**config.mk**
```make
export PLATFORM = asap7
export DESIGN_NAME = mips_multicycle_control
export DESIGN_NICKNAME = d
export VERILOG_FILES = /design/src/rtl/mips_multicycle_control.sv
export SDC_FILE = /design/constraint.sdc
export NUM_CORES = 1
export LEC_CHECK = 0
export BUFFER_PORTS_ARGS = -buffer_cell BUFx2_ASAP7_75t_R
export CAP_MARGIN = 20
export CORE_ASPECT_RATIO = 0.6
export CORE_MARGIN = 1
export CORE_UTILIZATION = 35
export CORNER = WC
export CTS_BUF_LIST = BUFx8_ASAP7_75t_R BUFx16f_ASAP7_75t_R
export CTS_CLUSTER_SIZE = 14
export DETAILED_ROUTE_END_ITERATION = 7
export SYNTH_ARGS = -nofsm -noshare
export SYNTH_HDL_FRONTEND = slang
export SYNTH_SLANG_ARGS = --single-unit
```
**constraint.sdc**
```tcl
# times in ps, capacitances in fF
create_clock -name clk -period 320 [get_ports clk]
set_clock_uncertainty 10 [all_clocks]
set_input_delay 16 -clock clk [delete_from_list [all_inputs] [get_ports clk]]
set_output_delay 16 -clock clk [all_outputs]
set_load 2 [all_outputs]
```
**src/rtl/mips_multicycle_control.sv**
```systemverilog
// Multi-cycle MIPS main control: sequences each instruction from FETCH through
// writeback and drives datapath enables plus the ALU_op/funct_sel pair for ALUControl.
module mips_multicycle_control #(
  parameter bit ILLEGAL_TRAP = 1'b1
) (
  input  logic       clk,
  input  logic       rst,
  input  logic [5:0] opcode,
  input  logic       zero,
  output logic       pc_en,
  output logic       i_or_d,
  output logic       mem_read,
  output logic       mem_write,
  output logic       ir_write,
  output logic       mem_to_reg,
  output logic       reg_dst,
  output logic       reg_write,
  output logic       alu_src_a,
  output logic [1:0] alu_src_b,
  output logic [1:0] pc_source,
  output logic [1:0] ALU_op,
  output logic       funct_sel,
  output logic       illegal
);

  // state  | meaning
  // FETCH  | read instruction, PC <- PC + 4
  // DECODE | branch target into ALUOut, dispatch on opcode
  // MEMADR | effective address for LW/SW
  // MEMRD  | data memory read
  // MEMWB  | MDR into register file
  // MEMWR  | data memory write
  // RTEX   | R-type ALU operation
  // ALUWB  | R-type result into rd
  // BEQ    | compare, conditional PC load from ALUOut
  // IMMEX  | immediate ALU operation
  // IMMWB  | immediate result into rt
  // JUMP   | PC <- jump target
  // HALT   | trapped on illegal opcode, waits for reset
  typedef enum logic [3:0] {
    S_FETCH, S_DECODE, S_MEMADR, S_MEMRD, S_MEMWB, S_MEMWR, S_RTEX,
    S_ALUWB, S_BEQ, S_IMMEX, S_IMMWB, S_JUMP, S_HALT
  } state_t;

  localparam logic [5:0] OP_RTYPE = 6'b000000;
  localparam logic [5:0] OP_LW    = 6'b100011;
  localparam logic [5:0] OP_SW    = 6'b101011;
  localparam logic [5:0] OP_BEQ   = 6'b000100;
  localparam logic [5:0] OP_J     = 6'b000010;
  localparam logic [5:0] OP_ADDI  = 6'b001000;
  localparam logic [5:0] OP_ANDI  = 6'b001100;
  localparam logic [5:0] OP_ORI   = 6'b001101;

  state_t state, state_nxt;
  logic   started;
  logic   pc_write, pc_write_cond;

  // started holds off the first FETCH until one clock after reset release
  always_ff @(posedge clk or posedge rst) begin
    if (rst) begin
      state   <= S_FETCH;
      started <= 1'b0;
    end else begin
      state   <= state_nxt;
      started <= 1'b1;
    end
  end

  always_comb begin
    state_nxt     = S_FETCH;
    pc_write      = 1'b0;
    pc_write_cond = 1'b0;
    i_or_d        = 1'b0;
    mem_read      = 1'b0;
    mem_write     = 1'b0;
    ir_write      = 1'b0;
    mem_to_reg    = 1'b0;
    reg_dst       = 1'b0;
    reg_write     = 1'b0;
    alu_src_a     = 1'b0;
    alu_src_b     = 2'b00;
    pc_source     = 2'b00;
    ALU_op        = 2'b00;
    funct_sel     = 1'b0;
    illegal       = 1'b0;
    if (started && !rst) begin
      case (state)
        S_FETCH: begin
          mem_read  = 1'b1;
          ir_write  = 1'b1;
          alu_src_b = 2'b01;
          pc_write  = 1'b1;
          state_nxt = S_DECODE;
        end
        S_DECODE: begin
          alu_src_b = 2'b11;
          case (opcode)
            OP_LW, OP_SW:            state_nxt = S_MEMADR;
            OP_RTYPE:                state_nxt = S_RTEX;
            OP_BEQ:                  state_nxt = S_BEQ;
            OP_J:                    state_nxt = S_JUMP;
            OP_ADDI, OP_ANDI, OP_ORI: state_nxt = S_IMMEX;
            default: begin
              illegal   = 1'b1;
              state_nxt = ILLEGAL_TRAP ? S_HALT : S_FETCH;
            end
          endcase
        end
        S_MEMADR: begin
          alu_src_a = 1'b1;
          alu_src_b = 2'b10;
          state_nxt = (opcode == OP_LW) ? S_MEMRD : S_MEMWR;
        end
        S_MEMRD: begin
          mem_read  = 1'b1;
          i_or_d    = 1'b1;
          state_nxt = S_MEMWB;
        end
        S_MEMWB: begin
          reg_write  = 1'b1;
          mem_to_reg = 1'b1;
        end
        S_MEMWR: begin
          mem_write = 1'b1;
          i_or_d    = 1'b1;
        end
        S_RTEX: begin
          alu_src_a = 1'b1;
          ALU_op    = 2'b10;
          state_nxt = S_ALUWB;
        end
        S_ALUWB: begin
          reg_write = 1'b1;
          reg_dst   = 1'b1;
        end
        S_BEQ: begin
          alu_src_a     = 1'b1;
          ALU_op        = 2'b01;
          pc_source     = 2'b01;
          pc_write_cond = 1'b1;
        end
        S_IMMEX: begin
          alu_src_a = 1'b1;
          alu_src_b = 2'b10;
          // ANDI/ORI let ALUControl decode the opcode; ADDI is a plain add
          if (opcode != OP_ADDI) begin
            ALU_op    = 2'b10;
            funct_sel = 1'b1;
          end
          state_nxt = S_IMMWB;
        end
        S_IMMWB: reg_write = 1'b1;
        S_JUMP: begin
          pc_source = 2'b10;
          pc_write  = 1'b1;
        end
        S_HALT:  state_nxt = S_HALT;
        default: state_nxt = S_FETCH;
      endcase
    end
  end

  assign pc_en = pc_write | (pc_write_cond & zero);

endmodule
```
==> metrics.md, run 1 <==
| Metric | Value |
|---|---|
| Leading cell type in the layout, fill and taps excluded | BUFx2 |
| Starting density of the core | 37.6% |
| Clock Latency Late Sink | 58 ps |
| Drt total wl | 264 microns |
| CP max stage delay | 90 ps |
| CP Class | register to primary output |
| Sequential element share of the synthesized area | 20.1% |
| M4 wire length | 39 microns |
| Yosys warns | 1 |
| Relative slew slack | 77.8% |
| Synth top area share | 20.1% |
| RSZ-0062 raised after global routing | yes |
| Failing checks | setup timing |
| #FFs+latches synth | 5 |
| Post-synth cell types | 26 |
| Port buffer count | 25 |
| Clk slew on worst S/H paths | 14 ps |
| Vias per cell | 6.31 |
| HPWL after DPL | 190 microns |
| DR DRC count | 0 |
| CP endpoint | illegal |
| Worst Path Max Fanout | 3 |
| CTS Root Cell | BUFx8 |
| Endpoints failing hold | 0 |
| Nets | 144 |
| Crit end category | primary output |
| Die extent in x | 8.71 microns |
| Transition time of the tightest slew-check pin | 71.1 ps |
| Die ar. | 52.5 sq um |
| Required time of the critical path | 294 ps |
| VDD IR max | 1.03 mV |
| CTS sink count | 5 |
| Synth Instances | 85 |
| PnR worst setup slack | -69.8 ps |
| Crit path launch type | register |
| LEAKAGE | 257 nW |
| Reg2Reg Setup Slack | -57 ps |
| # Max-Cap Violations | 0 |
| Global-route wire length before repair | 426 microns |
| Fin util | 61.1% |
| Most frequent cells in the layout | BUFx2, BUFx3, BUFx6f |
| Die Ht | 6.02 microns |
| Hold Path Class | input port to async pin |
| CP arrival | 364 ps |
| PD cells | 4070 mW/mm^2 |
| Row count | 14 |
| Clock buffer depth | 2 |
| TritonCTS Buffers | 3 |
| Via Count | 1023 |
| Period utilisation layout | 122% |
| Reg2Reg Capture Point | state[2]$_DFF_PP0_ |
| Post-synth top area cell | DFFASRHQNx1 |
| WL M2 | 91 microns |
| Wire length on M3 | 118 microns |
| Total gr overflow | 0 |
| I/O pin total | 26 |
| Average cell area after synthesis | 0.111 sq um |
| DR WL/cell | 1.63 microns |
| CP cell instances | BUFx6f, INVx8, AND2x4, AND4x1, AND4x2, BUFx6f |
| Core area | 25.1 sq um |
| DRT iter0 DRCs | 23 |
| Final ANT Viol Nets | 0 |
| CP max-delay cell | DFFASRHQNx1 |
| Ant. Diodes | 0 |
| Crit. Startpoint | state[0]$_DFF_PP0_ |
| Largest net degree at the start of global routing | 21 |
| Vias in the first global route | 972 |
| Area contributors post-synth | DFFASRHQNx1, AND3x1, AND4x1 |
| Area growth from synthesis to layout | 62.5% |
| R2R depth | 8 |
| Most frequent CP cell | BUFx6f |
| Total power | 0.0625 mW |
| Share of cells above drive strength 1 | 56.0% |
| H-tree levels | 1 |
| Fmax | 2570 MHz |
| Max-slew violation count | 0 |
| Gr usage total | 6.52% |
| Detailed Routing Iterations Pass 1 | 3 |
| TritonCTS clock tree | built |
| Placer Congestion | 0.472 |
| Tmin final | 390 ps |
| Post-Synthesis Cell Area | 9.45 sq um |
| Outcome | finished, violations left |
| Worst reg2reg startpoint | state[0]$_DFF_PP0_ |
| Count of final setup violators | 20 |
synth_stat cells, drive strengths merged:
library cell and count:
NAND3 1, XNOR2 1, NOR2 5, INV 10, BUF 7, OR2 2, OA21 3, AND2 6
OA211 6, OR4 4, TIEHI 1, OAI21 1, AOI21 1, AND5 3, AND3 10, NAND2 1
AO21 6, AND4 8, OR3 3, XOR2 1, DFFASRHQN 5
how the worst min path moves through the flow:
stage | to | slack (ps) | cells after the start
2_1_floorplan | started$_DFF_PP0_ | -7 | 1
3_3_place_gp | started$_DFF_PP0_ | 28 | 2
3_5_place_dp | started$_DFF_PP0_ | 29 | 2
4_1_cts | state[2]$_DFF_PP0_ | 19 | 4
5_1_grt | state[2]$_DFF_PP0_ | 22 | 4
6_report | state[0]$_DFF_PP0_ | 19 | 4
per-stage QoR:
stage | worst slack [ps] | setup TNS [ps] | hold WS [ps] | instances | cell area [sq um]
floorplan | -44.3 | -44.3 | -6.51 | 90 | 9.70
global placement | -17.3 | -86.7 | 28.3 | 147 | 12.6
detailed placement | -20.0 | -101 | 29.1 | 147 | 12.6
CTS | -63.1 | -732 | 18.9 | 159 | 14.9
global route | -79.2 | -1010 | 21.9 | 162 | 15.4
finish | -69.8 | -802 | 18.9 | 162 | 15.4
routing by layer:
layer / vias to the layer above / GRT usage [%] / share of wire (%)
M2: 516 / 14.6 / 34
M1: 398 / - / -
M4: 21 / 2.86 / 15
M3: 88 / 11.7 / 45
M7: - / 0 / 0
M5: 0 / 2.81 / 5.7
M6: 0 / 0 / 0
registers in the layout, summed over array words and instances (netlist names):
register / count
started: 1
state: 4
what timing repair did:
action,4_1_cts,5_1_grt
setup buffers,6,5
gates cloned,0,0
gates resized for setup,36,8
endpoints found under the hold margin,5,0
setup endpoints to repair,19,20
hold buffers,2,0
pin swaps,10,6
kinds of logic (layout without fill, tap and decap cells):
| kind of cell | count (synthesis) | count (layout) | share of synthesized area (%) |
|---|---|---|---|
| AOI/OAI and AO/OA | 17 | 17 | 18.7 |
| and+or+nand+nor | 43 | 43 | 44.3 |
| buffers and inverters | 17 | 61 | 13.1 |
| xor gates and xnor gates | 2 | 2 | 3.40 |
| other | 1 | 6 | 0.463 |
| DFF | 5 | 5 | 20.1 |
power breakdown:
group          internal (mW)  total [mW]  switching [mW]
Clock                 0.0252      0.0320         0.00684
Combinational         0.0105      0.0202         0.00951
Sequential           0.00985      0.0102        0.000385
Total                 0.0455      0.0625          0.0167
critical path: cells and delay by family (launching register included):
family                 cells  cell delay, ps
buffers and inverters      3              79
DFF                        1              90
and+or+nand+nor            3             136
final cells by class:
type                       count  area (sq um)
multi-input combinational     62          6.75
fill                         140          9.75
sequential                     5          1.90
tap                           28         0.816
clock inverter                 1        0.0437
tie                            6         0.262
inverter                      10         0.539
timing repair buffer          47          4.52
clock buffer                   3         0.525
Power figures use the tool's default switching activity.
==> run 2: changes to the inputs <==
--- a/config.mk
+++ b/config.mk
@@ -14,6 +14,7 @@
 export CTS_BUF_LIST = BUFx8_ASAP7_75t_R BUFx16f_ASAP7_75t_R
 export CTS_CLUSTER_SIZE = 14
 export DETAILED_ROUTE_END_ITERATION = 7
+export PLACE_DENSITY = 0.65
 export SYNTH_ARGS = -nofsm -noshare
 export SYNTH_HDL_FRONTEND = slang
 export SYNTH_SLANG_ARGS = --single-unit
==> run 2 against run 1 <==
Combinational power increased by 4%. Non-clock buffer count increased by 6. Sequential share of layout area shrank 0.15 points. The flow still finishes with violations (setup timing). Global-route usage about the same. Fmax is 1.4% higher.
==> metrics.md, run 2 (synthesis gave the netlist of run 1 again) <==
| Metric | Value |
|---|---|
| Outcome | finished, violations left |
| Failing checks | setup timing |
| Leading cell type in the layout, fill and taps excluded | BUFx2 |
| CP max-delay cell | DFFASRHQNx1 |
| Clock Power Share | 50.4% |
| Top Registers | state x4, started x1 |
| Final ANT Viol Nets | 0 |
| TritonCTS Buffers | 3 |
| Combinational share of power | 33.3% |
| Count of final setup violators | 20 |
| Sw Ratio | 26.7% |
| Max FFs per register | 4 |
| Final std cells w/o fill | 168 |
| DRT iter0 DRCs | 9 |
| Clock Latency Late Sink | 58 ps |
| Period utilisation layout | 120% |
| CP cell instances | BUFx6f, INVx8, AND2x4, AND4x1, AND4x2, BUFx6f |
| Relative slew slack | 78.5% |
| Max-slew violation count | 0 |
| Filler instances | 124 |
| Worst path depth | 6 |
| Area growth from synthesis to layout | 64.5% |
| Crit path launch type | register |
| Most frequent cells in the layout | BUFx2, BUFx6f, AND3x1, BUFx3, INVx1 |
| # Max-Cap Violations | 0 |
| TritonCTS clock tree | built |
| DR WL/cell | 1.60 microns |
| R2R depth | 6 |
| Vias in the first global route | 951 |
| Wire length on M3 | 125 microns |
| Share of cells above drive strength 1 | 57.9% |
| Starting density of the core | 37.6% |
| Worst path buffer plus inverter count | 3 |
| H-tree levels | 1 |
| Gr usage total | 6.57% |
| Core area | 25.1 sq um |
| Row count | 14 |
| Clk slew on worst S/H paths | 14 ps |
| Tmin final | 385 ps |
| Crit. Startpoint | state[0]$_DFF_PP0_ |
| VDD IR max | 0.836 mV |
| Die ar. | 52.5 sq um |
| PD cells | 4060 mW/mm^2 |
| DR DRC count | 0 |
| Drt total wl | 269 microns |
| Fin util | 61.9% |
| CP Class | register to primary output |
| CP arrival | 359 ps |
| Placer Congestion | 0.462 |
| I/O pin total | 26 |
| PnR worst setup slack | -64.6 ps |
| Required time of the critical path | 294 ps |
| Most flops, register | state |
| WL M2 | 102 microns |
| Total gr overflow | 0 |
| Total power | 0.0631 mW |
| Transition time of the tightest slew-check pin | 68.8 ps |
| Most frequent CP cell | BUFx6f |
| Global-route wire length before repair | 429 microns |
| CTS Root Cell | BUFx8 |
| Die Ht | 6.02 microns |
| Nets | 150 |
| CTS sink count | 5 |
| Largest net degree at the start of global routing | 14 |
| HPWL after DPL | 185 microns |
| Fmax | 2600 MHz |
| Hold Path Class | input port to async pin |
| Endpoints failing hold | 0 |
| Port buffer count | 25 |
| Vias per cell | 6.20 |
| Ant. Diodes | 0 |
| Via Count | 1041 |
| Internal Power | 0.0460 mW |
| LEAKAGE | 261 nW |
| Die extent in x | 8.71 microns |
| Placed cells | 148 |
| Crit end category | primary output |
| M4 wire length | 28 microns |
| CP max stage delay | 90 ps |
| Worst reg2reg startpoint | state[0]$_DFF_PP0_ |
| Seq pwr share | 16.3% |
| RSZ-0062 raised after global routing | yes |
| Worst Path Max Fanout | 4 |
| Detailed Routing Iterations Pass 1 | 2 |
| Clock buffer depth | 2 |
| Sw power | 0.0168 mW |
| CP delay by family, top | simple AND/OR/NAND/NOR gates |
==> run 2: cell types whose count changed in the layout (fill, tap and decap cells not counted), sizes merged <==
cell	change
BUF	+6
==> run 2: area by class of cell <==
type	instances	area [sq um]	share of cell area, %
tie	6	0.262	1.69
clock inverter	1	0.0437	0.281
clock buffer	3	0.525	3.38
inverter	10	0.554	3.56
sequential	5	1.90	12.2
multi-input combinational	62	6.56	42.2
timing repair buffer	53	4.88	31.4
tap	28	0.816	5.25
==> run 2: power groups by stage <==
stage                     Sequential [mW]  Clock [mW]  Combinational, mW
after global placement             0.0104           0             0.0163
after floorplan                    0.0105           0             0.0111
after CTS                          0.0102      0.0319             0.0201
after detailed placement           0.0104           0             0.0166
final                              0.0103      0.0318             0.0210
after global routing               0.0103      0.0332             0.0218
==> run 2: routing by layer <==
| metal | global-route usage [%] | vias up | share of wire [%] |
|---|---|---|---|
| M1 | - | 410 | - |
| M2 | 15.0 | 533 | 38 |
| M3 | 12.4 | 79 | 46 |
| M4 | 1.93 | 19 | 10 |
| M5 | 2.63 | 0 | 4.5 |
| M6 | 0 | 0 | 0 |
| M7 | 0 | - | 0 |
==> run 2: repair_timing <==
action / 4_1_cts / 5_1_grt
setup buffers: 8 / 3
gates cloned: 3 / 0
gates resized for setup: 30 / 4
hold buffers: 2 / 0
pin swaps: 13 / 4
setup endpoints to repair: 19 / 20
endpoints found under the hold margin: 5 / 0
==> run 2: final timing paths <==
path	to	slack (ps)
setup / recovery	illegal	-65
hold / removal	state[1]$_DFF_PP0_	20
hold reg to reg	state[0]$_DFF_PP0_	160
setup reg to reg	state[2]$_DFF_PP0_	-57
max in group asynchronous	state[2]$_DFF_PP0_	259
min in group clk	state[0]$_DFF_PP0_	35
==> run 2: worst min-delay path: stages <==
cell and delay (ps):
BUFx2 23, BUFx2 30, BUFx2 28, INVx1 28
==> run 2: through the flow <==
stage          hold slack (ps)  setup WS [ps]  area (sq um)  setup TNS, ps
2_1_floorplan            -6.51          -44.3          9.70          -44.3
3_3_place_gp              26.7          -16.8          12.8          -56.2
3_5_place_dp              27.7          -23.0          12.8          -76.4
4_1_cts                   18.7          -64.3          15.2           -770
5_1_grt                   23.6          -70.7          15.5           -948
6_report                  20.1          -64.6          15.5           -811
==> run 3: changes to the inputs <==
--- a/config.mk
+++ b/config.mk
@@ -5,6 +5,7 @@
 export SDC_FILE = /design/constraint.sdc
 export NUM_CORES = 1
 export LEC_CHECK = 0
+export ABC_AREA = 1
 export BUFFER_PORTS_ARGS = -buffer_cell BUFx2_ASAP7_75t_R
 export CAP_MARGIN = 20
 export CORE_ASPECT_RATIO = 0.6
@@ -14,7 +15,7 @@
 export CTS_BUF_LIST = BUFx8_ASAP7_75t_R BUFx16f_ASAP7_75t_R
 export CTS_CLUSTER_SIZE = 14
 export DETAILED_ROUTE_END_ITERATION = 7
-export PLACE_DENSITY = 0.65
+export PLACE_DENSITY = 0.64
 export SYNTH_ARGS = -nofsm -noshare
 export SYNTH_HDL_FRONTEND = slang
 export SYNTH_SLANG_ARGS = --single-unit
==> run 3 against run 2 <==
Fmax is 0.65% lower. Via count is 3.0% higher. Largest power group unchanged. Total power is 1.6% higher. Non-clock buffer count is 2 lower. Critical path depth is 1 lower. Routed wire length stayed put. The flow still finishes with violations (setup timing).
==> metrics.md, run 3 <==
| Metric | Value |
|---|---|
| PnR worst setup slack | -67.1 ps |
| Placer Congestion | 0.542 |
| M4 wire length | 33 microns |
| Area contributors post-synth | DFFASRHQNx1, NAND2x1, NAND3x1 |
| Clock buffer depth | 2 |
| Seq pwr share | 16.2% |
| Async set-or-reset flop fraction in the synthesized netlist | 100% |
| Post-synth cell types | 29 |
| R2R depth | 7 |
| CP Class | register to primary output |
| Fmax | 2580 MHz |
| CP arrival | 361 ps |
| DR DRC count | 0 |
| Crit end category | primary output |
| Reg2Reg Capture Point | state[2]$_DFF_PP0_ |
| TritonCTS clock tree | built |
| Final hold slack | 1.40 ps |
| Core area | 28.4 sq um |
| Vias in the first global route | 982 |
| I/O pin total | 26 |
| Reg2Reg Setup Slack | -23 ps |
| Endpoints failing hold | 0 |
| Global-route wire length before repair | 406 microns |
| Count of final setup violators | 21 |
| Area growth from synthesis to layout | 59.9% |
| Setup TNS | -810 ps |
| Most common cell in the netlist | INVx1 |
| RSZ-0062 raised after global routing | yes |
| Max FFs per register | 4 |
| WL M2 | 95 microns |
| H-tree levels | 1 |
| Clock Power Share | 49.3% |
| Outcome | finished, violations left |
| Worst Path Max Fanout | 4 |
| Vias per cell | 5.76 |
| Internal Power | 0.0451 mW |
| Clock Latency Late Sink | 58 ps |
| Synth top area share | 17.9% |
| Row count | 15 |
| Detailed Routing Iterations Pass 1 | 4 |
| Post-DP Area | 14.3 sq um |
| Max-slew violation count | 0 |
| Relative slew slack | 76.4% |
| Die ar. | 56.9 sq um |
| HPWL after DPL | 203 microns |
| Combinational share of power | 34.5% |
| Starting density of the core | 37.2% |
| Post-route cell area | 16.9 sq um |
| Port buffer count | 25 |
| TritonCTS Buffers | 3 |
| Clk slew on worst S/H paths | 14 ps |
| Primary FF master, synth | DFFASRHQNx1 |
| Post-synth top area cell | DFFASRHQNx1 |
| Nets | 166 |
| Die Ht | 6.26 microns |
| Drt total wl | 269 microns |
| Sw power | 0.0188 mW |
| Sw Ratio | 29.3% |
| PD cells | 3790 mW/mm^2 |
| Tmin final | 387 ps |
| Gr usage total | 5.78% |
| DR WL/cell | 1.45 microns |
| Largest net degree at the start of global routing | 8 |
| Leading cell type in the layout, fill and taps excluded | BUFx2 |
| Worst reg2reg startpoint | state[1]$_DFF_PP0_ |
| Transition time of the tightest slew-check pin | 75.4 ps |
| VDD IR max | 0.852 mV |
| Share of cells above drive strength 1 | 53.2% |
| Period utilisation layout | 121% |
| Hold Path Class | input port to async pin |
| Wire length on M3 | 126 microns |
| Synth Instances | 99 |
| Sequential element share of the synthesized area | 17.9% |
| Average cell area after synthesis | 0.107 sq um |
| Ant. Diodes | 0 |
| Most flops, register | state |
| # Max-Cap Violations | 0 |
| Failing checks | setup timing |
| Most frequent cells in the layout | BUFx2, INVx1, BUFx3 |
| Pre-CTS WS | -5.17 ps |
| Crit path launch type | register |
| CTS sink count | 5 |
| LEAKAGE | 281 nW |
| Most frequent cells after synthesis | INVx1, NAND2x1, NOR2x1 |
| Total power | 0.0641 mW |
| DRT iter0 DRCs | 22 |
| Yosys warns | 1 |
| Top Registers | state x4, started x1 |
| Post-Synthesis Cell Area | 10.6 sq um |
| Total gr overflow | 0 |
| Final ANT Viol Nets | 0 |
| Required time of the critical path | 294 ps |
| #FFs+latches synth | 5 |
| CTS Root Cell | BUFx8 |
| Die extent in x | 9.09 microns |
| Via Count | 1072 |
## run 3: cell count changes after synthesis, moves of 4 or more
cell / previous run / this run
NAND2x1: 1 / 12
NOR2x1: 5 / 9
NOR2x2: 0 / 5
INVx1: 9 / 15
NAND3x1: 1 / 5
OA211x2: 6 / 1
AND3x1: 10 / 5
AND4x1: 7 / 2
## run 3: power groups by stage
stage	Combinational (mW)	Clock (mW)	Sequential (mW)
6_report	0.0221	0.0316	0.0104
5_1_grt	0.0231	0.0324	0.0105
4_1_cts	0.0209	0.0319	0.0104
3_5_place_dp	0.0185	0	0.0105
3_3_place_gp	0.0184	0	0.0105
2_1_floorplan	0.0118	0	0.0110
## run 3: what timing repair did
item / 4_1_cts / 5_1_grt
gates cloned: 1 / 0
setup buffers: 8 / 6
pin swaps: 15 / 14
resized for setup: 26 / 10
endpoints found under the setup margin: 16 / 20
endpoints found under the hold margin: 5 / 0
hold buffers: 1 / 0
## run 3: routing by layer
layer,share of wire (%),up-vias,GRT usage (%)
M2,35,539,14.0
M7,0,-,0
M5,5.2,0,2.85
M6,0,0,0
M4,12,23,1.13
M3,47,85,10.4
M1,-,425,-
## run 3: logic make-up after synthesis
kind of cell	after synthesis	share of synthesized area, %
simple gates	54	53.8
buf+inv	23	11.6
compound gates	16	16.3
other cells	1	0.414
flops	5	17.9
## run 3: layout make-up
| type | instances | area [sq um] |
|---|---|---|
| fill | 163 | 11.5 |
| tie | 6 | 0.262 |
| sequential | 5 | 1.90 |
| clock inverter | 1 | 0.0437 |
| multi-input combinational | 71 | 7.68 |
| inverter | 19 | 0.962 |
| tap | 30 | 0.875 |
| clock buffer | 3 | 0.525 |
| timing repair buffer | 51 | 4.65 |
## run 3: worst max path at each step
stage	from	end	slack, ps	cells past startpoint
after global routing	state[2]$_DFF_PP0_	mem_read	-75	5
after CTS	state[1]$_DFF_PP0_	pc_en	-63	6
after detailed placement	state[1]$_DFF_PP0_	pc_en	-5	6
after floorplan	state[0]$_DFF_PP0_	state[2]$_DFF_PP0_	-4	6
final	state[2]$_DFF_PP0_	mem_read	-67	5
after global placement	state[2]$_DFF_PP0_	ALU_op[1]	2	5
## run 3: metrics by stage
stage / util (%) / instances
after floorplan: - / 104
after global placement: 50.3 / 167
after detailed placement: 50.3 / 167
after CTS: 57.5 / 181
after global routing: 59.4 / 186
final: 59.4 / 186
## run 3: critical path, stage by stage, from the launching register on
cell and delay, ps:
DFFASRHQNx1 106, AND2x2 54, AND3x1 48, BUFx3 32
AO21x1 30, BUFx3 31
